This run uses the ASAP7 PDK with modified .lib files. The gates' delay, capacitance and power values were changed, so the results differ from those of the original ASAP7. The other PDK files (.lef, .gds, wire RC) are unchanged.

$ cat src/rtl/burst_top.sv
// burst_top: command FSM driving a 16 x 32-bit memory with incrementing,
// wrapping address bursts. Writes land from the accept edge onward; reads
// return one registered word per cycle starting one cycle after accept.
module burst_top (
  input  logic        clock,
  input  logic        reset,
  input  logic        io_start,
  input  logic        io_top_wr,
  input  logic        io_top_rd,
  input  logic [3:0]  io_top_address,
  input  logic [3:0]  io_top_length,
  input  logic [31:0] io_top_wdata,
  output logic [31:0] io_top_rdata
);

  localparam int unsigned AW    = 4;
  localparam int unsigned DW    = 32;
  localparam int unsigned DEPTH = 16;

  typedef enum logic [1:0] {
    S_IDLE  = 2'd0,
    S_WRITE = 2'd1,
    S_READ  = 2'd2
  } state_t;

  state_t          r_state;
  logic [AW-1:0]   r_addr;
  logic [AW-1:0]   r_cnt;
  logic [AW-1:0]   r_len;
  logic [DW-1:0]   r_rdata;
  logic [DW-1:0]   r_mem [DEPTH];

  logic [AW-1:0]   w_beat_addr;
  logic            w_last_beat;
  logic            w_accept;

  // Current beat address wraps naturally in 4 bits; last beat is cnt == L-1
  assign w_beat_addr = r_addr + r_cnt;
  assign w_last_beat = (r_cnt == (r_len - AW'(1)));
  assign w_accept    = io_start & (io_top_wr | io_top_rd) & (io_top_length != '0);
  assign io_top_rdata = r_rdata;

  // Burst FSM, beat counter, memory and read-data register
  always_ff @(posedge clock) begin
    if (reset) begin
      r_state <= S_IDLE;
      r_addr  <= '0;
      r_cnt   <= '0;
      r_len   <= '0;
      r_rdata <= '0;
      for (int i = 0; i < int'(DEPTH); i++) begin
        r_mem[i] <= '0;
      end
    end else begin
      case (r_state)
        S_IDLE: begin
          if (w_accept) begin
            r_addr <= io_top_address;
            r_len  <= io_top_length;
            if (io_top_wr) begin
              // Write wins over read; beat 0 lands on the accept edge
              r_mem[io_top_address] <= io_top_wdata;
              r_cnt   <= AW'(1);
              r_state <= (io_top_length > AW'(1)) ? S_WRITE : S_IDLE;
            end else begin
              r_cnt   <= '0;
              r_state <= S_READ;
            end
          end
        end
        S_WRITE: begin
          r_mem[w_beat_addr] <= io_top_wdata;
          r_cnt <= r_cnt + AW'(1);
          if (w_last_beat) begin
            r_state <= S_IDLE;
          end
        end
        S_READ: begin
          r_rdata <= r_mem[w_beat_addr];
          r_cnt   <= r_cnt + AW'(1);
          if (w_last_beat) begin
            r_state <= S_IDLE;
          end
        end
        default: begin
          r_state <= S_IDLE;
        end
      endcase
    end
  end

endmodule

$ cat config.mk
export PLATFORM = asap7
export DESIGN_NAME = burst_top
export DESIGN_NICKNAME = d
export VERILOG_FILES = /design/src/rtl/burst_top.sv
export SDC_FILE = /design/constraint.sdc
export NUM_CORES = 1
export LEC_CHECK = 0
export ABC_AREA = 1
export BUFFER_PORTS_ARGS = -buffer_cell BUFx2_ASAP7_75t_R
export CORE_MARGIN = 1
export CORE_UTILIZATION = 63
export CORNER = TC
export CTS_CLUSTER_DIAMETER = 5
export DETAILED_ROUTE_END_ITERATION = 6
export PLACE_DENSITY = 0.9
export RECOVER_POWER = 100
export SLEW_MARGIN = 0
export SYNTH_ARGS = -nofsm -noshare
export SYNTH_HDL_FRONTEND = slang
export SYNTH_SLANG_ARGS = --single-unit
export TC_NLDM_LIB_FILES = /design/modified/asap7sc7p5t_AO_RVT_TT_nldm_211120.lib /design/modified/asap7sc7p5t_INVBUF_RVT_TT_nldm_220122.lib /design/modified/asap7sc7p5t_OA_RVT_TT_nldm_211120.lib /design/modified/asap7sc7p5t_SIMPLE_RVT_TT_nldm_211120.lib /design/modified/asap7sc7p5t_SEQ_RVT_TT_nldm_220123.lib
$ cat constraint.sdc
# times in ps, capacitances in fF
create_clock -name clock -period 464 [get_ports clock]
set_input_delay 92.8 -clock clock [delete_from_list [all_inputs] [get_ports clock]]
set_output_delay 92.8 -clock clock [all_outputs]
set_load 2 [all_outputs]
$ cat asap7_excerpts/config.mk
# From asap7/config.mk (excerpt)
# The design's config.mk overrides what is set with ?=.
export DONT_USE_CELLS          = *x1p*_ASAP7* *xp*_ASAP7*
export DONT_USE_CELLS          += SDF* ICG*
export IO_PLACER_H             ?= M4
export IO_PLACER_V             ?= M5
export PLACE_DENSITY ?= 0.60
export MIN_ROUTING_LAYER       ?= M2
export MIN_CLK_ROUTING_LAYER   ?= M4
export MAX_ROUTING_LAYER       ?= M7
$ cat asap7_excerpts/tech.lef
# From asap7/lef/asap7_tech_1x_201209.lef (excerpt)
LAYER M1
  TYPE ROUTING ;
  DIRECTION VERTICAL ;
  PITCH 0.036 ;
  WIDTH 0.018 ;
END M1
LAYER M2
  TYPE ROUTING ;
  DIRECTION HORIZONTAL ;
  WIDTH 0.018 ;
  PITCH 0.045 0.036 ;
END M2
LAYER M3
  TYPE ROUTING ;
  DIRECTION VERTICAL ;
  PITCH 0.036 ;
  WIDTH 0.018 ;
END M3
LAYER M4
  TYPE ROUTING ;
  DIRECTION HORIZONTAL ;
  PITCH 0.048 ;
  WIDTH 0.024 ;
END M4
LAYER M5
  TYPE ROUTING ;
  DIRECTION VERTICAL ;
  PITCH 0.048 ;
  WIDTH 0.024 ;
END M5
LAYER M6
  TYPE ROUTING ;
  DIRECTION HORIZONTAL ;
  PITCH 0.064 ;
  WIDTH 0.032 ;
END M6
LAYER M7
  TYPE ROUTING ;
  DIRECTION VERTICAL ;
  PITCH 0.064 ;
  WIDTH 0.032 ;
  TYPE ROUTING ;
  DIRECTION VERTICAL ;
END M7
# From asap7/lef/asap7sc7p5t_28_R_1x_220121a.lef (excerpt)
SITE asap7sc7p5t
  CLASS CORE ;
  SIZE 0.054 BY 0.270 ;
END asap7sc7p5t
$ cat asap7_excerpts/setRC.tcl
# From asap7/setRC.tcl (excerpt)
# Resistance in kohm and capacitance in fF, per um of wire. Final timing uses extracted values instead.
set_layer_rc -layer M2 -resistance 4.62311E-02 -capacitance 1.84542E-01
set_layer_rc -layer M3 -resistance 3.63251E-02 -capacitance 1.53955E-01
set_layer_rc -layer M4 -resistance 2.03083E-02 -capacitance 1.89434E-01
set_layer_rc -layer M5 -resistance 1.93005E-02 -capacitance 1.71593E-01
set_layer_rc -layer M6 -resistance 1.18619E-02 -capacitance 1.76146E-01
set_layer_rc -layer M7 -resistance 1.25311E-02 -capacitance 1.47030E-01
set_wire_rc -signal -resistance 3.23151E-02 -capacitance 1.73323E-01
set_wire_rc -clock -resistance 5.13971E-02 -capacitance 1.44549E-01
$ cat asap7_excerpts/modified/cells.lib
/* modified .lib (not the original values) */
/* Excerpt of the modified library that the flow read. Cells: for some kinds of gate, the type with
   the most total area after synthesis (run 1). Some cells of the worst setup path after layout (run
   1) are included. Delay tables are given for some arcs of that path, cut to the rows and columns
   near its slews and loads. Of an arc's conditions, only those that set its delay on the path are
   kept. The other tables are samples, cut to their first index points. All files have the units and
   conditions of the first. Other cells, attributes and tables are omitted. */
/* /design/modified/asap7sc7p5t_AO_RVT_TT_nldm_211120.lib (modified) */
library (asap7sc7p5t_AO_RVT_TT_nldm_211120) {
  delay_model : table_lookup;
  capacitive_load_unit (1,ff);
  leakage_power_unit : "1pW";
  time_unit : "1ps";
  voltage_unit : "1V";
  nom_voltage : 0.7;
  lu_table_template (delay_template_7x7_x1) {
    variable_1 : input_net_transition;
    variable_2 : total_output_net_capacitance;
  }
  cell (AO21x1_ASAP7_75t_R) {
    area : 0.08748;
    leakage_power () {
      value : 272.999;
    }
    pin (Y) {
      direction : output;
      function : "(A1 * A2) + (B)";
      timing () {
        related_pin : "A2";
        timing_sense : positive_unate;
        timing_type : combinational;
        cell_fall (delay_template_7x7_x1) {
          index_1 ("10, 20");
          index_2 ("5.76, 11.52");
          values ( \
            "26.3027, 39.2586", \
            "28.4537, 41.4326" \
          );
        }
      }
    }
    pin (A1) {
      direction : input;
      capacitance : 0.617188;
      rise_capacitance : 0.617188;
      fall_capacitance : 0.607702;
    }
    pin (A2) {
      direction : input;
      capacitance : 0.632722;
      rise_capacitance : 0.632722;
      fall_capacitance : 0.632267;
    }
    pin (B) {
      direction : input;
      capacitance : 0.633518;
      rise_capacitance : 0.626606;
      fall_capacitance : 0.633518;
    }
  }
}
/* /design/modified/asap7sc7p5t_INVBUF_RVT_TT_nldm_220122.lib (modified) */
library (asap7sc7p5t_INVBUF_RVT_TT_nldm_211120) {
  lu_table_template (delay_template_7x7_x1) {
    variable_1 : input_net_transition;
    variable_2 : total_output_net_capacitance;
  }
  cell (BUFx2_ASAP7_75t_R) {
    area : 0.0729;
    leakage_power () {
      value : 200.546;
    }
    pin (Y) {
      direction : output;
      function : "A";
    }
    pin (A) {
      direction : input;
      capacitance : 0.528936;
      rise_capacitance : 0.528936;
      fall_capacitance : 0.528888;
    }
  }
  cell (BUFx3_ASAP7_75t_R) {
    area : 0.08748;
    pin (Y) {
      direction : output;
      function : "A";
      timing () {
        related_pin : "A";
        timing_sense : positive_unate;
        timing_type : combinational;
        cell_fall (delay_template_7x7_x1) {
          index_1 ("40, 80");
          index_2 ("23.04, 46.08, 92.16");
          values ( \
            "45.6292, 66.8817, 109.341", \
            "53.5577, 74.8188, 117.283" \
          );
        }
      }
    }
    pin (A) {
      direction : input;
      capacitance : 0.623294;
      rise_capacitance : 0.623294;
      fall_capacitance : 0.62327;
    }
  }
  cell (INVx1_ASAP7_75t_R) {
    area : 0.04374;
    leakage_power () {
      value : 78.273;
    }
    pin (Y) {
      direction : output;
      function : "!A";
    }
    pin (A) {
      direction : input;
      capacitance : 0.613729;
      rise_capacitance : 0.613729;
      fall_capacitance : 0.613451;
    }
  }
  cell (INVx3_ASAP7_75t_R) {
    area : 0.0729;
    pin (Y) {
      direction : output;
      function : "!A";
      timing () {
        related_pin : "A";
        timing_sense : negative_unate;
        timing_type : combinational;
        cell_rise (delay_template_7x7_x1) {
          index_1 ("20, 40");
          index_2 ("2.88, 5.76, 11.52");
          values ( \
            "11.478, 15.5527, 22.4635", \
            "15.5451, 21.116, 29.3941" \
          );
        }
      }
    }
    pin (A) {
      direction : input;
      capacitance : 1.74919;
      rise_capacitance : 1.74808;
      fall_capacitance : 1.74919;
    }
  }
}
/* /design/modified/asap7sc7p5t_OA_RVT_TT_nldm_211120.lib (modified) */
library (asap7sc7p5t_OA_RVT_TT_nldm_211120) {
  lu_table_template (delay_template_7x7_x1) {
    variable_1 : input_net_transition;
    variable_2 : total_output_net_capacitance;
  }
  power_lut_template (power_template_7x7_x1) {
    variable_1 : input_transition_time;
    variable_2 : total_output_net_capacitance;
  }
  cell (OAI21x1_ASAP7_75t_R) {
    area : 0.11664;
    leakage_power () {
      value : 273.166;
    }
    pin (Y) {
      direction : output;
      function : "(!A1 * !A2) + (!B)";
      timing () {
        related_pin : "B";
        timing_sense : negative_unate;
        timing_type : combinational;
        when : "(!A1 * A2)";
        cell_fall (delay_template_7x7_x1) {
          index_1 ("20, 40, 80");
          index_2 ("0.72, 1.44");
          values ( \
            "11.052, 13.3556", \
            "14.2209, 17.3047", \
            "18.3815, 22.5528" \
          );
        }
      }
      internal_power () {
        related_pin : "B";
        when : "(!A1 * A2)";
        rise_power (power_template_7x7_x1) {
          index_1 ("5, 10, 20");
          index_2 ("0.72, 1.44");
          values ( \
            "0.248212, 0.250878", \
            "0.240982, 0.24581", \
            "0.23784, 0.239251" \
          );
        }
      }
    }
    pin (A1) {
      direction : input;
      capacitance : 1.17914;
      rise_capacitance : 1.17914;
      fall_capacitance : 1.16287;
    }
    pin (A2) {
      direction : input;
      capacitance : 1.00965;
      rise_capacitance : 1.00965;
      fall_capacitance : 1.00957;
    }
    pin (B) {
      direction : input;
      capacitance : 1.32573;
      rise_capacitance : 1.32346;
      fall_capacitance : 1.32573;
    }
  }
}
/* /design/modified/asap7sc7p5t_SIMPLE_RVT_TT_nldm_211120.lib (modified) */
library (asap7sc7p5t_SIMPLE_RVT_TT_nldm_211120) {
  lu_table_template (delay_template_7x7_x1) {
    variable_1 : input_net_transition;
    variable_2 : total_output_net_capacitance;
  }
  power_lut_template (power_template_7x7_x1) {
    variable_1 : input_transition_time;
    variable_2 : total_output_net_capacitance;
  }
  cell (AND2x2_ASAP7_75t_R) {
    area : 0.08748;
    leakage_power () {
      value : 313.053;
    }
    pin (Y) {
      direction : output;
      function : "(A * B)";
      timing () {
        related_pin : "A";
        timing_sense : positive_unate;
        timing_type : combinational;
        cell_rise (delay_template_7x7_x1) {
          index_1 ("5, 10, 20");
          index_2 ("1.44, 2.88");
          values ( \
            "20.7989, 24.6342", \
            "22.0954, 25.9191", \
            "24.5663, 28.3835" \
          );
        }
      }
    }
    pin (A) {
      direction : input;
      capacitance : 0.604158;
      rise_capacitance : 0.604158;
      fall_capacitance : 0.587629;
    }
    pin (B) {
      direction : input;
      capacitance : 0.657902;
      rise_capacitance : 0.657531;
      fall_capacitance : 0.657902;
    }
  }
  cell (FAx1_ASAP7_75t_R) {
    area : 0.20412;
    leakage_power () {
      value : 362.843;
    }
    pin (CON) {
      direction : output;
      function : "(!A * !B) + (!A * !CI) + (!B * !CI)";
      timing () {
        related_pin : "B";
        timing_sense : negative_unate;
        timing_type : combinational;
        when : "(A * !CI)";
        cell_fall (delay_template_7x7_x1) {
          index_1 ("20, 40");
          index_2 ("0.72, 1.44");
          values ( \
            "21.9048, 26.5111", \
            "27.9727, 33.2254" \
          );
        }
      }
    }
    pin (SN) {
      direction : output;
      function : "(A * B * !CI) + (A * !B * CI) + (!A * B * CI) + (!A * !B * !CI)";
    }
    pin (A) {
      direction : input;
      capacitance : 1.90004;
      rise_capacitance : 1.89622;
      fall_capacitance : 1.90004;
    }
    pin (B) {
      direction : input;
      capacitance : 2.07658;
      rise_capacitance : 2.07569;
      fall_capacitance : 2.07658;
    }
    pin (CI) {
      direction : input;
      capacitance : 1.55424;
      rise_capacitance : 1.55199;
      fall_capacitance : 1.55424;
    }
  }
  cell (NAND3x1_ASAP7_75t_R) {
    area : 0.16038;
    pin (Y) {
      direction : output;
      function : "(!A) + (!B) + (!C)";
      timing () {
        related_pin : "C";
        timing_sense : negative_unate;
        timing_type : combinational;
        cell_rise (delay_template_7x7_x1) {
          index_1 ("80, 160");
          index_2 ("1.44, 2.88");
          values ( \
            "41.9473, 50.0698", \
            "58.1769, 69.7102" \
          );
        }
      }
    }
    pin (A) {
      direction : input;
      capacitance : 1.13835;
      rise_capacitance : 1.13739;
      fall_capacitance : 1.13835;
    }
    pin (B) {
      direction : input;
      capacitance : 1.10909;
      rise_capacitance : 1.10909;
      fall_capacitance : 1.06231;
    }
    pin (C) {
      direction : input;
      capacitance : 1.06304;
      rise_capacitance : 1.06304;
      fall_capacitance : 1.01184;
    }
  }
  cell (NAND3x2_ASAP7_75t_R) {
    area : 0.2916;
    leakage_power () {
      value : 561.53;
    }
    pin (Y) {
      direction : output;
      function : "(!A) + (!B) + (!C)";
      internal_power () {
        related_pin : "C";
        rise_power (power_template_7x7_x1) {
          index_1 ("5, 10, 20");
          index_2 ("1.44, 2.88, 5.76");
          values ( \
            "0.985909, 0.986037, 0.986517", \
            "0.973031, 0.976499, 0.982911", \
            "0.959543, 0.953682, 0.96074" \
          );
        }
      }
    }
    pin (A) {
      direction : input;
      capacitance : 2.32658;
      rise_capacitance : 2.31936;
      fall_capacitance : 2.32658;
    }
    pin (B) {
      direction : input;
      capacitance : 2.27425;
      rise_capacitance : 2.27425;
      fall_capacitance : 2.18465;
    }
    pin (C) {
      direction : input;
      capacitance : 2.09851;
      rise_capacitance : 2.09851;
      fall_capacitance : 1.99559;
    }
  }
  cell (NOR2x1_ASAP7_75t_R) {
    area : 0.08748;
    pin (Y) {
      direction : output;
      function : "(!A * !B)";
      timing () {
        related_pin : "B";
        timing_sense : negative_unate;
        timing_type : combinational;
        cell_fall (delay_template_7x7_x1) {
          index_1 ("20, 40, 80");
          index_2 ("1.44, 2.88");
          values ( \
            "13.2023, 17.6816", \
            "17.4212, 23.3218", \
            "23.1048, 31.2429" \
          );
        }
      }
    }
    pin (A) {
      direction : input;
      capacitance : 0.961306;
      rise_capacitance : 0.925193;
      fall_capacitance : 0.961306;
    }
    pin (B) {
      direction : input;
      capacitance : 0.976493;
      rise_capacitance : 0.976493;
      fall_capacitance : 0.974122;
    }
  }
  cell (NOR3x2_ASAP7_75t_R) {
    area : 0.2916;
    leakage_power () {
      value : 230.468;
    }
    pin (Y) {
      direction : output;
      function : "(!A * !B * !C)";
    }
    pin (A) {
      direction : input;
      capacitance : 2.55634;
      rise_capacitance : 2.55634;
      fall_capacitance : 2.54881;
    }
    pin (B) {
      direction : input;
      capacitance : 2.49997;
      rise_capacitance : 2.40213;
      fall_capacitance : 2.49997;
    }
    pin (C) {
      direction : input;
      capacitance : 2.30619;
      rise_capacitance : 2.19762;
      fall_capacitance : 2.30619;
    }
  }
  cell (OR3x1_ASAP7_75t_R) {
    area : 0.08748;
    leakage_power () {
      value : 157.071;
    }
    pin (Y) {
      direction : output;
      function : "(A) + (B) + (C)";
      timing () {
        related_pin : "A";
        timing_sense : positive_unate;
        timing_type : combinational;
        cell_rise (delay_template_7x7_x1) {
          index_1 ("5, 10, 20");
          index_2 ("0.72, 1.44");
          values ( \
            "12.3734, 15.2195", \
            "13.9318, 16.7725", \
            "16.6055, 19.4531" \
          );
        }
      }
    }
    pin (A) {
      direction : input;
      capacitance : 0.715726;
      rise_capacitance : 0.715726;
      fall_capacitance : 0.713189;
    }
    pin (B) {
      direction : input;
      capacitance : 0.669205;
      rise_capacitance : 0.655509;
      fall_capacitance : 0.669205;
    }
    pin (C) {
      direction : input;
      capacitance : 0.669551;
      rise_capacitance : 0.654577;
      fall_capacitance : 0.669551;
    }
  }
  cell (XOR2x2_ASAP7_75t_R) {
    area : 0.16038;
    leakage_power () {
      value : 531.235;
    }
    pin (Y) {
      direction : output;
      function : "(A * !B) + (!A * B)";
      timing () {
        related_pin : "A";
        timing_sense : positive_unate;
        timing_type : combinational;
        when : "!B";
        cell_rise (delay_template_7x7_x1) {
          index_1 ("5, 10, 20");
          index_2 ("1.44, 2.88, 5.76");
          values ( \
            "17.246, 20.1708, 25.1835", \
            "18.1491, 21.072, 26.0846", \
            "19.8237, 22.7329, 27.7281" \
          );
        }
      }
    }
    pin (A) {
      direction : input;
      capacitance : 1.05896;
      rise_capacitance : 0.965019;
      fall_capacitance : 1.05896;
    }
    pin (B) {
      direction : input;
      capacitance : 1.11784;
      rise_capacitance : 1.11784;
      fall_capacitance : 1.10899;
    }
  }
}
/* /design/modified/asap7sc7p5t_SEQ_RVT_TT_nldm_220123.lib (modified) */
library (asap7sc7p5t_SEQ_RVT_TT_nldm_220123) {
  lu_table_template (delay_template_7x7) {
    variable_1 : input_net_transition;
    variable_2 : total_output_net_capacitance;
  }
  power_lut_template (passive_power_template_7x1) {
    variable_1 : input_transition_time;
  }
  cell (DFFHQNx1_ASAP7_75t_R) {
    area : 0.2916;
    leakage_power () {
      value : 480.15;
    }
    pin (QN) {
      direction : output;
      function : "IQN";
      timing () {
        related_pin : "CLK";
        timing_sense : non_unate;
        timing_type : rising_edge;
        cell_rise (delay_template_7x7) {
          index_1 ("5, 10");
          index_2 ("2.88, 5.76, 11.52");
          values ( \
            "47.159, 57.672, 76.3434", \
            "48.528, 59.0395, 77.711" \
          );
        }
      }
    }
    pin (CLK) {
      direction : input;
      capacitance : 0.441504;
      rise_capacitance : 0.441254;
      fall_capacitance : 0.441504;
      internal_power () {
        when : "(!D * !QN)";
        fall_power (passive_power_template_7x1) {
          index_1 ("5, 10, 20");
          values ( \
            "0.499238, 0.496252, 0.49112" \
          );
        }
      }
    }
    pin (D) {
      direction : input;
      capacitance : 0.519704;
      rise_capacitance : 0.519704;
      fall_capacitance : 0.516807;
    }
    ff (IQN,IQNN) {
      clocked_on : "CLK";
      next_state : "!D";
    }
  }
}
# results with the modified .lib
# Use of the excerpt's cells after synthesis (run 1)
# synth_cells_by_type
lib_cell,count,total_area_um2
DFFHQNx1,558,162.713
NAND3x2,232,67.651
OAI21x1,517,60.303
AO21x1,537,46.977
NAND3x1,280,44.906
BUFx2,174,12.685
BUFx3,80,6.998
AND2x2,65,5.686
OR3x1,34,2.974
INVx1,53,2.318
NOR3x2,4,1.166
XOR2x2,7,1.123
NOR2x1,12,1.050
INVx3,3,0.219
FAx1,1,0.204
types not in the excerpt (22),340,46.219
total,2897,463.192

# Cell delays on the worst setup path of the routed design (run 1)
# Loads are pin plus wire capacitance. Wire resistance can move a delay away from a plain table lookup.
# layout_launch
kind,reg2reg
launch_clock_arrival_ps,78.9
# layout_path_arcs
lib_cell,pins,edges,wire_delay_in_ps,in_slew_ps,fanout,load_fF,cell_delay_ps
DFFHQNx1,CLK to QN,rise to rise,0.0,8.8,5,6.28,60.1
NOR2x1,B to Y,rise to fall,0.6,53.0,2,2.08,22.2
INVx1,A to Y,fall to rise,0.1,24.1,1,2.32,18.3
FAx1,B to CON,rise to fall,0.2,23.9,1,1.34,27.2
FAx1,CON to SN,fall to rise,0.0,38.8,1,0.68,22.5
BUFx3,A to Y,rise to rise,0.0,43.1,2,1.55,22.4
INVx1,A to Y,rise to fall,0.1,8.7,2,2.21,11.0
AO21x1,A2 to Y,fall to fall,0.1,16.1,3,5.87,27.4
INVx3,A to Y,fall to rise,0.6,32.1,2,5.44,18.0
NOR3x2,A to Y,rise to fall,0.7,22.3,9,11.83,27.7
BUFx3,A to Y,fall to fall,1.8,53.3,37,62.34,68.7
NAND3x1,C to Y,fall to rise,24.7,159.0,1,1.94,61.9
OAI21x1,B to Y,rise to fall,0.3,60.8,1,0.93,17.4
# layout_path_end
t_arrival_ps,513.2
t_required_ps,531.8
path_slack_ps,18.6

# results with the modified .lib
==> tab_implementation.tex, run 1 <==
\begin{tabular}{lr}
\hline
Metric & Value \\
\hline
\multicolumn{2}{l}{\textbf{CTS}} \\
\quad Clock slew seen by the registers of the worst setup and hold paths & 10 ps \\
\quad CTS tree & built \\
\quad CTS max path bufs & 3 \\
\quad Num CTS Buffers & 66 \\
\quad Hold\_buf cts & 0 \\
\quad H-tree Lvls & 3 \\
\quad Cell chosen for the clock root & BUFx8 \\
\quad Clock net sink count & 558 \\
\quad Clock Latency Late Sink & 81 ps \\
\multicolumn{2}{l}{\textbf{Final layout}} \\
\quad Core utilization of the finished layout & 63.70\% \\
\quad Post-layout instance area & 465.3 sq um \\
\quad Area Growth Syn to Fin & 0.4627\% \\
\quad Share of cells above drive strength 1 & 19.16\% \\
\quad Net count, final & 2830 \\
\quad Diode count & 0 \\
\multicolumn{2}{l}{\textbf{Timing}} \\
\quad Time the final worst path needs with I/O delays and setup & 445.4 ps \\
\quad Final Setup Violations & 0 \\
\quad Transition time at the pin with the least slew margin & 335.6 ps \\
\quad Final max-slew violation count & 22 \\
\quad Worst-case clock skew & 8.489 ps \\
\quad Rel. slew slack & -4.876\% \\
\quad Final Hold Vio Count & 0 \\
\quad Unrepaired setup endpoints after global routing & no \\
\quad Ratio of final minimum period to clock period & 95.99\% \\
\quad Final worst-path setup slack & 18.61 ps \\
\quad Fin Setup TNS & 0 ps \\
\quad Highest Clock Rate & 2245 MHz \\
\multicolumn{2}{l}{\textbf{Setup path}} \\
\quad Cell-by-cell trace of the critical path & NOR2x1, INVx1, FAx1, BUFx3, INVx1, AO21x1, INVx3, NOR3x2, BUFx3, NAND3x1, OAI21x1 \\
\quad Delay contributed by the slowest stage of the critical path & 69 ps \\
\quad Critical path fanouts, max & 37 \\
\quad Endpoint arrival time on the critical path & 513 ps \\
\quad Crit start category & flip-flop \\
\quad Critical Setup Path Class & reg2reg \\
\quad Crit path max-delay cell type & BUFx3 \\
\quad Type of destination of the critical path & flip-flop \\
\quad Required time at the endpoint of the critical path & 532 ps \\
\multicolumn{2}{l}{\textbf{Global routing}} \\
\quad Global routing usage summed across all routing layers & 14.08\% \\
\quad Vias in the first global route & 26120 \\
\quad Residual overflow from global routing & 0 \\
\quad Wire length of the first global-routing pass & 15.31 mm \\
\quad Pin count of the biggest net entering global routing & 168 \\
\multicolumn{2}{l}{\textbf{Die}} \\
\quad Die Width & 29.12 um \\
\quad I/O pin count & 77 \\
\quad Die footprint & 847.7 sq um \\
\quad Total number of placement rows & 100 \\
\quad Starting Density & 63.41\% \\
\quad Die span in y & 29.12 um \\
\quad Area of the core & 730.5 sq um \\
\multicolumn{2}{l}{\textbf{Synth}} \\
\quad Fraction of synthesized cell area taken by the top area cell type & 35.13\% \\
\quad Number of library cell types mapped by synthesis & 37 \\
\quad Number of instances in the synthesized netlist & 2897 \\
\quad Sequential cell area fraction in the yosys report & 35.13\% \\
\quad Fraction of synthesis flops using an asynchronous set or reset pin & 0\% \\
\quad Ys flop type & DFFHQNx1 \\
\quad Yosys warnings & 1 \\
\quad Post-synthesis instance area & 463.2 sq um \\
\quad Top cells by area, synth & DFFHQNx1 (35\%), NAND3x2 (15\%), OAI21x1 (13\%) \\
\quad Synthesized flop and latch total & 558 \\
\quad Mean post-synth cell area & 0.1599 sq um \\
\quad Top cell type by total area after synthesis & DFFHQNx1 \\
\quad Post-Synthesis Net Count & 2943 \\
\multicolumn{2}{l}{\textbf{Status}} \\
\quad Failing checks & slew limit \\
\quad Status & finished with violations \\
\multicolumn{2}{l}{\textbf{Placement}} \\
\quad Weighted congestion reported at the end of routability-driven placement & 0.5595 \\
\quad Cell Area, Placed & 450.6 sq um \\
\quad Final HPWL DP & 5.751 mm \\
\quad Pre-CTS WS & 25.47 ps \\
\quad Count of input and output buffers & 76 \\
\multicolumn{2}{l}{\textbf{Detailed routing}} \\
\quad Detail Route Antenna Nets & 0 \\
\quad Post-detailed-route wirelength per cell & 3.247 um \\
\quad Final routed DRC violation total & 0 \\
\quad Routed via count & 28390 \\
\quad Count of TritonRoute iterations in the first routing pass & 6 \\
\quad WL final & 10.02 mm \\
\quad M3 routed WL & 5.124 mm \\
\quad Number of DRC markers after the initial detailed-route iteration & 578 \\
\quad Routed wl M4 & 1.574 mm \\
\quad Wire length on M2 & 3.090 mm \\
\quad Vias per cell & 9.201 \\
\multicolumn{2}{l}{\textbf{Hold path}} \\
\quad Type of the most critical hold path & in2reg \\
\multicolumn{2}{l}{\textbf{Job}} \\
\quad Count of max-cap constraint violations & 0 \\
\multicolumn{2}{l}{\textbf{Pwr}} \\
\quad Leakage & 809.6 nW \\
\quad Final Total Pwr & 4.617 mW \\
\quad Power per cell area & 9922 nW/um\^{}2 \\
\quad Maximum VDD drop & 5.090 mV \\
\hline
\end{tabular}
[synthesized netlist by cell type (4+ instances only)]
| master | number |
|---|---|
| AND2x2 | 65 |
| BUFx4 | 10 |
| BUFx12f | 37 |
| BUFx6f | 23 |
| BUFx3 | 80 |
| BUFx2 | 174 |
| OAI21x1 | 517 |
| NAND3x1 | 280 |
| NOR2x1 | 12 |
| DFFHQNx1 | 558 |
| XOR2x2 | 7 |
| NAND3x2 | 232 |
| BUFx4f | 8 |
| BUFx5 | 13 |
| OAI22x1 | 33 |
| AOI211x1 | 4 |
| AO21x1 | 537 |
| OA21x2 | 45 |
| NOR3x2 | 4 |
| INVx1 | 53 |
| AOI21x1 | 145 |
| OR3x1 | 34 |
[metal layers]
layer	vias up	global-route usage, %
M7	-	0
M6	0	0
M5	2	2.633
M4	243	4.311
M3	2356	29.60
M2	15900	31.92
M1	9881	-
[cell families after synthesis]
kind of cell	count (synthesis)	share of synthesized area [%]
buffers and inverters	404	8.404
AOI/OAI and AO/OA	1286	29.15
and+or+nand+nor	638	26.93
adders and majority gates	1	0.04407
xor gates and xnor gates	10	0.3462
DFF	558	35.13
[power breakdown]
| part | switching (mW) | total, mW | internal (mW) |
|---|---|---|---|
| sequential | 0.0290 | 1.33 | 1.31 |
| clock | 0.699 | 2.03 | 1.33 |
| combinational | 0.767 | 1.25 | 0.485 |
| total | 1.49 | 4.62 | 3.12 |
[repair_timing]
item / CTS / global route
setup buffers: 0 / 2
gates resized for setup: 0 / 0
setup endpoints to repair: 0 / 45
[critical path: cells and delay by family, from the launching register on]
| kind | cells | cell delay [ps] |
|---|---|---|
| simple gates | 3 | 112 |
| flops | 1 | 60 |
| compound gates | 2 | 45 |
| buf+inv | 5 | 138 |
| fa+ha+maj | 1 | 50 |
[flip-flops by register name, indices dropped and copies added (netlist names)]
signal        count
r_addr            4
r_len             4
r_state           2
r_mem           512
r_cnt             4
io_top_rdata     32
[placed cells by master (no fill, tap or decap), drive strengths merged]
cell	Yosys	layout
OR3	34	34
AOI21	145	145
XOR2	7	7
XNOR2	3	3
AO22	1	1
AND3	2	2
OR4	1	1
OA21	45	45
AOI22	1	1
NAND3	512	512
INV	59	82
CKINVDC	0	14
OA211	1	1
NOR2	14	14
AND2	65	65
AO21	538	538
AO31	1	1
OAI21	517	517
FA	1	1
NAND2	5	5
AOI211	4	4
OAI22	33	33
DFFHQN	558	558
NOR3	5	5
BUF	345	245
[metrics by stage]
stage,hold WS (ps),instances
final,38.92,3085
after floorplan,39.73,2897
after global placement,40.65,2965
after global routing,33.37,3085
after CTS,34.28,3083
after detailed placement,40.99,2965
[final timing paths]
| path | startpoint | end | slack, ps | depth (start not counted) |
|---|---|---|---|---|
| setup reg to reg | r_addr[0] | r_mem[5][18] | 19 | 11 |
| hold reg to reg | r_mem[4][13] | r_mem[4][13] | 41 | 1 |
| hold / removal | io_top_length[2] | r_len[2] | 39 | 2 |
| setup / recovery | r_addr[0] | r_mem[5][18] | 19 | 11 |
[final cells by class]
cell class | instances | area [sq um]
Fill cell | 3002 | 265.1
Inverter | 59 | 2.741
Timing Repair Buffer | 164 | 15.24
Clock inverter | 37 | 7.071
Clock buffer | 81 | 23.02
Sequential cell | 558 | 162.7
Multi-Input combinational cell | 1935 | 247.2
Tap cell | 251 | 7.319
Note: power is estimated with default switching activity, not from simulation.
==> run 2: changes to the inputs <==
- PLACE_DENSITY: 0.9 -> 0.91
# results with the modified .lib
==> run 2 against run 1 <==
Compared with the run above: sequential share of layout area increased by 0.46 points; setup slack worse by 1.3 ps; worst hold slack got worse by 9.0 ps; maximum frequency down 0.30%; clock power fell by 7%; critical endpoint is now r_mem[15][21]; sequential cell count stayed put; cell area decreased by 1.3%; clock skew increased by 2.6 ps; count of clock-buffer cells in the layout is 4 lower; the run still ends with slew limit unresolved.
==> tab_implementation.tex, run 2 (synthesized netlist as in run 1, its figures left out) <==
\begin{tabular}{lr}
\hline
Metric & Value \\
\hline
\multicolumn{2}{l}{\textbf{Placement}} \\
\quad Cell Area, Placed & 451.3 sq um (was 450.6 sq um) \\
\quad Count of input and output buffers & 76 (unchanged) \\
\quad Pre-CTS WS & 53.66 ps (was 25.47 ps) \\
\quad Weighted congestion reported at the end of routability-driven placement & 0.5591 (was 0.5595) \\
\quad Number of placed cells counting well taps & 2974 (was 2965) \\
\quad Final HPWL DP & 5.916 mm (was 5.751 mm) \\
\multicolumn{2}{l}{\textbf{Final layout}} \\
\quad Final cell count without fillers & 3083 (was 3085) \\
\quad Area Growth Syn to Fin & -0.8467\% (was 0.4627\%) \\
\quad Most flops, register & r\_mem (unchanged) \\
\quad Core utilization of the finished layout & 62.87\% (was 63.70\%) \\
\quad Max FFs per register & 512 (unchanged) \\
\quad Share of cells above drive strength 1 & 17.97\% (was 19.16\%) \\
\quad Post-layout instance area & 459.3 sq um (was 465.3 sq um) \\
\quad Diode count & 0 (unchanged) \\
\quad Highest-count cells in the layout ignoring fill and taps & DFFHQNx1 (558), AO21x1 (537), OAI21x1 (517) (was DFFHQNx1 (558), AO21x1 (538), OAI21x1 (517)) \\
\quad Commonest non-fill, non-tap cell in the layout & DFFHQNx1 (unchanged) \\
\quad Net count, final & 2830 (unchanged) \\
\multicolumn{2}{l}{\textbf{Die}} \\
\quad Area of the core & 730.5 sq um (unchanged) \\
\quad Die span in y & 29.12 um (unchanged) \\
\quad I/O pin count & 77 (unchanged) \\
\quad Die footprint & 847.7 sq um (unchanged) \\
\quad Starting Density & 63.41\% (unchanged) \\
\quad Total number of placement rows & 100 (unchanged) \\
\quad Die Width & 29.12 um (unchanged) \\
\multicolumn{2}{l}{\textbf{Setup path}} \\
\quad Crit start category & flip-flop (unchanged) \\
\quad Critical Setup Path Class & reg2reg (unchanged) \\
\quad Endpoint arrival time on the critical path & 521 ps (was 513 ps) \\
\quad Type of destination of the critical path & flip-flop (unchanged) \\
\quad Worst setup path startpoint & r\_cnt[0] (was r\_addr[0]) \\
\quad Reg-to-Reg Start & r\_cnt[0] (was r\_addr[0]) \\
\quad Setup slack, reg-to-reg & 17 ps (was 19 ps) \\
\quad Critical path fanouts, max & 30 (was 37) \\
\quad Count of cells along the worst register-to-register path & 10 (was 11) \\
\quad Last element of the critical path & r\_mem[15][21] (was r\_mem[5][18]) \\
\quad Required time at the endpoint of the critical path & 539 ps (was 532 ps) \\
\quad RR Endpoint & r\_mem[15][21] (was r\_mem[5][18]) \\
\multicolumn{2}{l}{\textbf{Pwr}} \\
\quad Switching part of the total & 32.43\% (was 32.37\%) \\
\quad Reg power frac & 29.8\% (was 28.9\%) \\
\quad Power per cell area & 9740 nW/um\^{}2 (was 9922 nW/um\^{}2) \\
\quad Maximum VDD drop & 5.494 mV (was 5.090 mV) \\
\quad Part of the power in combinational logic & 28.1\% (was 27.1\%) \\
\quad Cell internal pwr & 3.022 mW (was 3.122 mW) \\
\quad Clock network fraction of design power & 42.0\% (was 44.0\%) \\
\quad Switching pwr & 1.451 mW (was 1.494 mW) \\
\quad Final Total Pwr & 4.473 mW (was 4.617 mW) \\
\quad Leakage & 799.6 nW (was 809.6 nW) \\
\multicolumn{2}{l}{\textbf{CTS}} \\
\quad Num CTS Buffers & 59 (was 66) \\
\quad Cell chosen for the clock root & BUFx8 (unchanged) \\
\quad H-tree Lvls & 2 (was 3) \\
\quad Post-CTS setup repair buffer count & 0 (unchanged) \\
\quad CTS-repair resized insts & 0 (unchanged) \\
\quad Hold\_buf cts & 0 (unchanged) \\
\quad CTS tree & built (unchanged) \\
\quad CTS max path bufs & 3 (unchanged) \\
\quad Clock net sink count & 558 (unchanged) \\
\quad Clock slew seen by the registers of the worst setup and hold paths & 10 ps (about the same) \\
\quad Clock Latency Late Sink & 89 ps (was 81 ps) \\
\multicolumn{2}{l}{\textbf{Detailed routing}} \\
\quad Post-detailed-route wirelength per cell & 3.278 um (was 3.247 um) \\
\quad Count of TritonRoute iterations in the first routing pass & 6 (unchanged) \\
\quad Routed via count & 28360 (was 28390) \\
\quad Vias per cell & 9.199 (was 9.201) \\
\quad WL final & 10.11 mm (was 10.02 mm) \\
\quad Detail Route Antenna Nets & 0 (unchanged) \\
\quad Number of DRC markers after the initial detailed-route iteration & 549 (was 578) \\
\quad Final routed DRC violation total & 0 (unchanged) \\
\multicolumn{2}{l}{\textbf{Status}} \\
\quad Status & finished with violations (unchanged) \\
\quad Failing checks & slew limit (unchanged) \\
\multicolumn{2}{l}{\textbf{Timing}} \\
\quad Final Hold Vio Count & 0 (unchanged) \\
\quad Highest Clock Rate & 2239 MHz (was 2245 MHz) \\
\quad Final max-slew violation count & 32 (was 22) \\
\quad Final Setup Violations & 0 (unchanged) \\
\quad Rel. slew slack & -16.63\% (was -4.876\%) \\
\quad Time the final worst path needs with I/O delays and setup & 446.7 ps (was 445.4 ps) \\
\quad Worst-case clock skew & 11.11 ps (was 8.489 ps) \\
\quad Ratio of final minimum period to clock period & 96.28\% (was 95.99\%) \\
\quad Final worst-path setup slack & 17.28 ps (was 18.61 ps) \\
\quad Worst hold margin & 29.90 ps (was 38.92 ps) \\
\quad Fin Setup TNS & 0 ps (unchanged) \\
\quad Transition time at the pin with the least slew margin & 373.2 ps (was 335.6 ps) \\
\quad Unrepaired setup endpoints after global routing & no (unchanged) \\
\multicolumn{2}{l}{\textbf{Global routing}} \\
\quad Vias in the first global route & 26350 (was 26120) \\
\quad Wire length of the first global-routing pass & 15.42 mm (was 15.31 mm) \\
\quad Residual overflow from global routing & 0 (unchanged) \\
\quad Pin count of the biggest net entering global routing & 135 (was 168) \\
\quad Global routing usage summed across all routing layers & 14.13\% (was 14.08\%) \\
\multicolumn{2}{l}{\textbf{Job}} \\
\quad Count of max-cap constraint violations & 0 (unchanged) \\
\multicolumn{2}{l}{\textbf{Hold path}} \\
\quad Type of the most critical hold path & in2reg (unchanged) \\
\hline
\end{tabular}
## run 2: cell types whose count changed in the layout (fill, tap and decap cells not counted), moves of 4 or more
cell and delta:
NAND3x1 +32, INVx4 +6, NAND3x2 -32, BUFx16f -4, BUFx6f +9, INVx6 -6
## run 2: critical path, cell delays in order (launching register included)
cell and delay, ps:
DFFHQNx1 67, NOR2x1 26, INVx1 17, FAx1 44, BUFx3 25, INVx3 7
AO21x1 26, NOR3x1 48, BUFx2 80, NAND3x1 55, OAI21x1 15
## run 2: cell type report
type                    instances  area (sq um)
clock buffers                  77         21.43
clock inverters                32         5.919
fillers                      3035         271.2
inverters                      59         2.756
multi-input cells            1935         242.9
flip-flops and latches        558         162.7
well taps                     251         7.319
repair buffers                171         16.21
## run 2: worst min-delay path by stage
| stage | from | to | slack (ps) | depth (start not counted) |
|---|---|---|---|---|
| floorplan | r_mem[8][11] | r_mem[8][11] | 40 | 1 |
| CTS | io_top_length[3] | r_len[3] | 25 | 2 |
| global placement | r_mem[8][4] | r_mem[8][4] | 41 | 1 |
| detailed placement | r_mem[0][26] | r_mem[0][26] | 41 | 1 |
| global route | io_top_length[3] | r_len[3] | 25 | 2 |
| finish | io_top_length[3] | r_len[3] | 30 | 2 |
## run 2: per-layer routing
| layer | track usage [%] | wire (um) | share of wire (%) |
|---|---|---|---|
| M5 | 2.070 | 223 | 2.2 |
| M2 | 31.83 | 3119 | 31 |
| M6 | 0 | 0 | 0 |
| M3 | 30.36 | 5216 | 52 |
| M4 | 4.221 | 1546 | 15 |
| M7 | 0 | 0 | 0 |
## run 2: power by group through the flow
| stage | registers, mW | logic [mW] | clock network, mW |
|---|---|---|---|
| after global routing | 1.34 | 1.29 | 1.93 |
| after CTS | 1.34 | 1.27 | 1.88 |
| after detailed placement | 1.36 | 1.26 | 0 |
| final | 1.34 | 1.26 | 1.88 |
| after floorplan | 1.36 | 1.18 | 0 |
| after global placement | 1.36 | 1.25 | 0 |
==> run 3: changes to the inputs <==
- CELL_PAD_IN_SITES_DETAIL_PLACEMENT: not set -> 1
- CELL_PAD_IN_SITES_GLOBAL_PLACEMENT: not set -> 1
- CORE_UTILIZATION: 63 -> 53
- PLACE_DENSITY: 0.91 -> 0.92
# results with the modified .lib
==> run 3 against run 2 <==
Compared with the run above: the flow now finishes without violations; utilization is 8.8 points lower; sequential cell count stayed put; worst hold slack better by 1.7 ps; critical path type unchanged; cell area grew 2.1%; maximum frequency decreased by 0.51%; critical endpoint is now io_top_rdata[20]; first-iteration DRC count is 7.8% lower; critical path depth unchanged; die area rose by 18%; sequential share of layout area decreased by 0.74 points; via count is 2.4% higher.
==> tab_implementation.tex, run 3 (synthesized netlist as in run 1, its figures left out) <==
\begin{tabular}{lr}
\hline
Metric & Value \\
\hline
\multicolumn{2}{l}{\textbf{Status}} \\
\quad Status & complete, no violations (was finished with violations) \\
\multicolumn{2}{l}{\textbf{Detailed routing}} \\
\quad Number of DRC markers after the initial detailed-route iteration & 506 (was 549) \\
\quad Vias per cell & 9.238 (was 9.199) \\
\quad WL final & 11.55 mm (was 10.11 mm) \\
\quad Final routed DRC violation total & 0 (unchanged) \\
\quad Routed via count & 29050 (was 28360) \\
\quad Post-detailed-route wirelength per cell & 3.672 um (was 3.278 um) \\
\quad Detail Route Antenna Nets & 0 (unchanged) \\
\quad Count of TritonRoute iterations in the first routing pass & 4 (was 6) \\
\multicolumn{2}{l}{\textbf{Die}} \\
\quad Die span in y & 31.56 um (was 29.12 um) \\
\quad Starting Density & 53.38\% (was 63.41\%) \\
\quad Area of the core & 867.7 sq um (was 730.5 sq um) \\
\quad Total number of placement rows & 109 (was 100) \\
\quad Die Width & 31.56 um (was 29.12 um) \\
\quad Die footprint & 996.2 sq um (was 847.7 sq um) \\
\quad I/O pin count & 77 (unchanged) \\
\multicolumn{2}{l}{\textbf{Setup path}} \\
\quad Critical Setup Path Class & reg2reg (unchanged) \\
\quad Count of cells along the worst register-to-register path & 10 (unchanged) \\
\quad Crit path max-delay cell type & BUFx4 (was BUFx2) \\
\quad Most repeated library cell on the critical path & AOI21x1 \\
\quad Crit start category & flip-flop (unchanged) \\
\quad RR Endpoint & io\_top\_rdata[20] (was r\_mem[15][21]) \\
\quad Required time at the endpoint of the critical path & 539 ps (about the same) \\
\quad Delay contributed by the slowest stage of the critical path & 103 ps (was 80 ps) \\
\quad Cell-by-cell trace of the critical path & NOR2x1, INVx1, FAx1, INVx3, BUFx4, AO21x1, AOI21x1, OR3x1, AOI21x1, AOI21x1 (was NOR2x1, INVx1, FAx1, BUFx3, INVx3, AO21x1, NOR3x1, BUFx2, NAND3x1, OAI21x1) \\
\quad Setup slack, reg-to-reg & 15 ps (was 17 ps) \\
\quad Endpoint arrival time on the critical path & 524 ps (was 521 ps) \\
\quad Type of destination of the critical path & flip-flop (unchanged) \\
\quad Critical path fanouts, max & 128 (was 30) \\
\quad Reg-to-Reg Start & r\_addr[0] (was r\_cnt[0]) \\
\multicolumn{2}{l}{\textbf{Final layout}} \\
\quad Core utilization of the finished layout & 54.05\% (was 62.87\%) \\
\quad Share of cells above drive strength 1 & 19.71\% (was 17.97\%) \\
\quad Most flops, register & r\_mem (unchanged) \\
\quad Diode count & 0 (unchanged) \\
\quad Highest-count cells in the layout ignoring fill and taps & DFFHQNx1 (558), AO21x1 (537), OAI21x1 (517) (unchanged) \\
\quad Area Growth Syn to Fin & 1.259\% (was -0.8467\%) \\
\quad Commonest non-fill, non-tap cell in the layout & DFFHQNx1 (unchanged) \\
\quad Net count, final & 2857 (was 2830) \\
\quad Max FFs per register & 512 (unchanged) \\
\multicolumn{2}{l}{\textbf{Timing}} \\
\quad Rel. slew slack & 1.243\% (was -16.63\%) \\
\quad Highest Clock Rate & 2227 MHz (was 2239 MHz) \\
\quad Final Hold Vio Count & 0 (unchanged) \\
\quad Transition time at the pin with the least slew margin & 316.0 ps (was 373.2 ps) \\
\quad Unrepaired setup endpoints after global routing & no (unchanged) \\
\quad Time the final worst path needs with I/O delays and setup & 449.0 ps (was 446.7 ps) \\
\quad Final Setup Violations & 0 (unchanged) \\
\quad Worst-case clock skew & 10.24 ps (was 11.11 ps) \\
\quad Fin Setup TNS & 0 ps (unchanged) \\
\quad Ratio of final minimum period to clock period & 96.77\% (was 96.28\%) \\
\quad Final max-slew violation count & 0 (was 32) \\
\multicolumn{2}{l}{\textbf{CTS}} \\
\quad H-tree Lvls & 3 (was 2) \\
\quad Hold\_buf cts & 0 (unchanged) \\
\quad CTS tree & built (unchanged) \\
\quad Post-CTS setup repair buffer count & 0 (unchanged) \\
\quad Clock slew seen by the registers of the worst setup and hold paths & 9 ps (was 10 ps) \\
\quad Cell chosen for the clock root & BUFx8 (unchanged) \\
\quad Clock Latency Late Sink & 86 ps (was 89 ps) \\
\quad Clock net sink count & 558 (unchanged) \\
\quad Num CTS Buffers & 75 (was 59) \\
\quad CTS max path bufs & 3 (unchanged) \\
\quad CTS-repair resized insts & 0 (unchanged) \\
\multicolumn{2}{l}{\textbf{Global routing}} \\
\quad Global routing usage summed across all routing layers & 13.86\% (was 14.13\%) \\
\quad Vias in the first global route & 27610 (was 26350) \\
\quad Residual overflow from global routing & 0 (unchanged) \\
\quad Pin count of the biggest net entering global routing & 129 (was 135) \\
\quad Wire length of the first global-routing pass & 17.24 mm (was 15.42 mm) \\
\multicolumn{2}{l}{\textbf{Placement}} \\
\quad Count of input and output buffers & 76 (unchanged) \\
\quad Final HPWL DP & 6.632 mm (was 5.916 mm) \\
\quad Weighted congestion reported at the end of routability-driven placement & 0.5496 (was 0.5591) \\
\multicolumn{2}{l}{\textbf{Hold path}} \\
\quad Type of the most critical hold path & in2reg (unchanged) \\
\quad Start point of the worst hold path & io\_top\_length[2] (was io\_top\_length[3]) \\
\quad Min-Delay Endpoint & r\_len[2] (was r\_len[3]) \\
\quad Hold Path Cell Cnt & 2 (unchanged) \\
\multicolumn{2}{l}{\textbf{Job}} \\
\quad Count of max-cap constraint violations & 0 (unchanged) \\
\multicolumn{2}{l}{\textbf{Pwr}} \\
\quad Leakage & 820.1 nW (was 799.6 nW) \\
\quad Final Total Pwr & 4.835 mW (was 4.473 mW) \\
\quad Maximum VDD drop & 4.388 mV (was 5.494 mV) \\
\quad Power per cell area & 10310 nW/um\^{}2 (was 9740 nW/um\^{}2) \\
\hline
\end{tabular}
==> run 3: cell count changes in the layout (fill, tap and decap cells not counted), moves of 6 or more <==
cell,change
INVx6,+7
BUFx16f,+11
NAND3x1,-19
INVx3,+6
NAND3x2,+19
==> run 3: where the power goes <==
| part | switching (mW) | internal, mW |
|---|---|---|
| registers | 0.0297 | 1.31 |
| logic | 0.794 | 0.498 |
| clock network | 0.764 | 1.44 |
| total | 1.59 | 3.25 |
==> run 3: layout make-up <==
cell class	instances	area, sq um
timing repair buffer	182	17.76
multi-input combinational	1935	245.1
clock buffer	88	24.77
tap	273	7.961
clock inverter	50	7.917
sequential	558	162.7
inverter	59	2.756
fill	4941	398.7
==> run 3: how the worst max path moves through the flow <==
stage,startpoint,end,slack (ps),depth (start not counted)
2_1_floorplan,r_cnt[0],r_mem[4][11],131,12
3_3_place_gp,reset,r_mem[12][21],49,10
3_5_place_dp,reset,r_mem[0][29],44,10
4_1_cts,r_addr[0],r_mem[5][19],47,10
5_1_grt,r_addr[0],io_top_rdata[20],15,10
6_report,r_addr[0],io_top_rdata[20],15,10
==> run 3: metrics by stage <==
stage	instance area (sq um)	hold WS (ps)	std cells	setup slack, ps
after floorplan	463.2	39.73	2897	130.6
after global placement	453.6	40.66	3007	48.85
after CTS	486.2	27.71	3145	46.65
after global routing	469.0	29.61	3145	14.76
final	469.0	31.64	3145	15.01
after detailed placement	453.6	41.11	3007	43.57
==> run 3: per-layer routing <==
metal / part of all wire (%) / GRT usage, % / vias to the layer above / routed length, um
M2: 32 / 30.03 / 16720 / 3736
M1: - / - / 9959 / -
M5: 2.2 / 2.309 / 3 / 252
M4: 12 / 3.882 / 257 / 1439
M6: 0.0087 / 0 / 0 / 1
M3: 53 / 30.70 / 2111 / 6119
M7: 0 / 0 / - / 0
==> run 3: critical path: cells and delay by family (launching register included) <==
family / cells / cell delay (ps)
AND/OR/NAND/NOR: 2 / 49
buffers and inverters: 3 / 134
adder cells (fa/ha/maj): 1 / 91
flip-flops: 1 / 45
AO/OA/AOI/OAI: 4 / 59
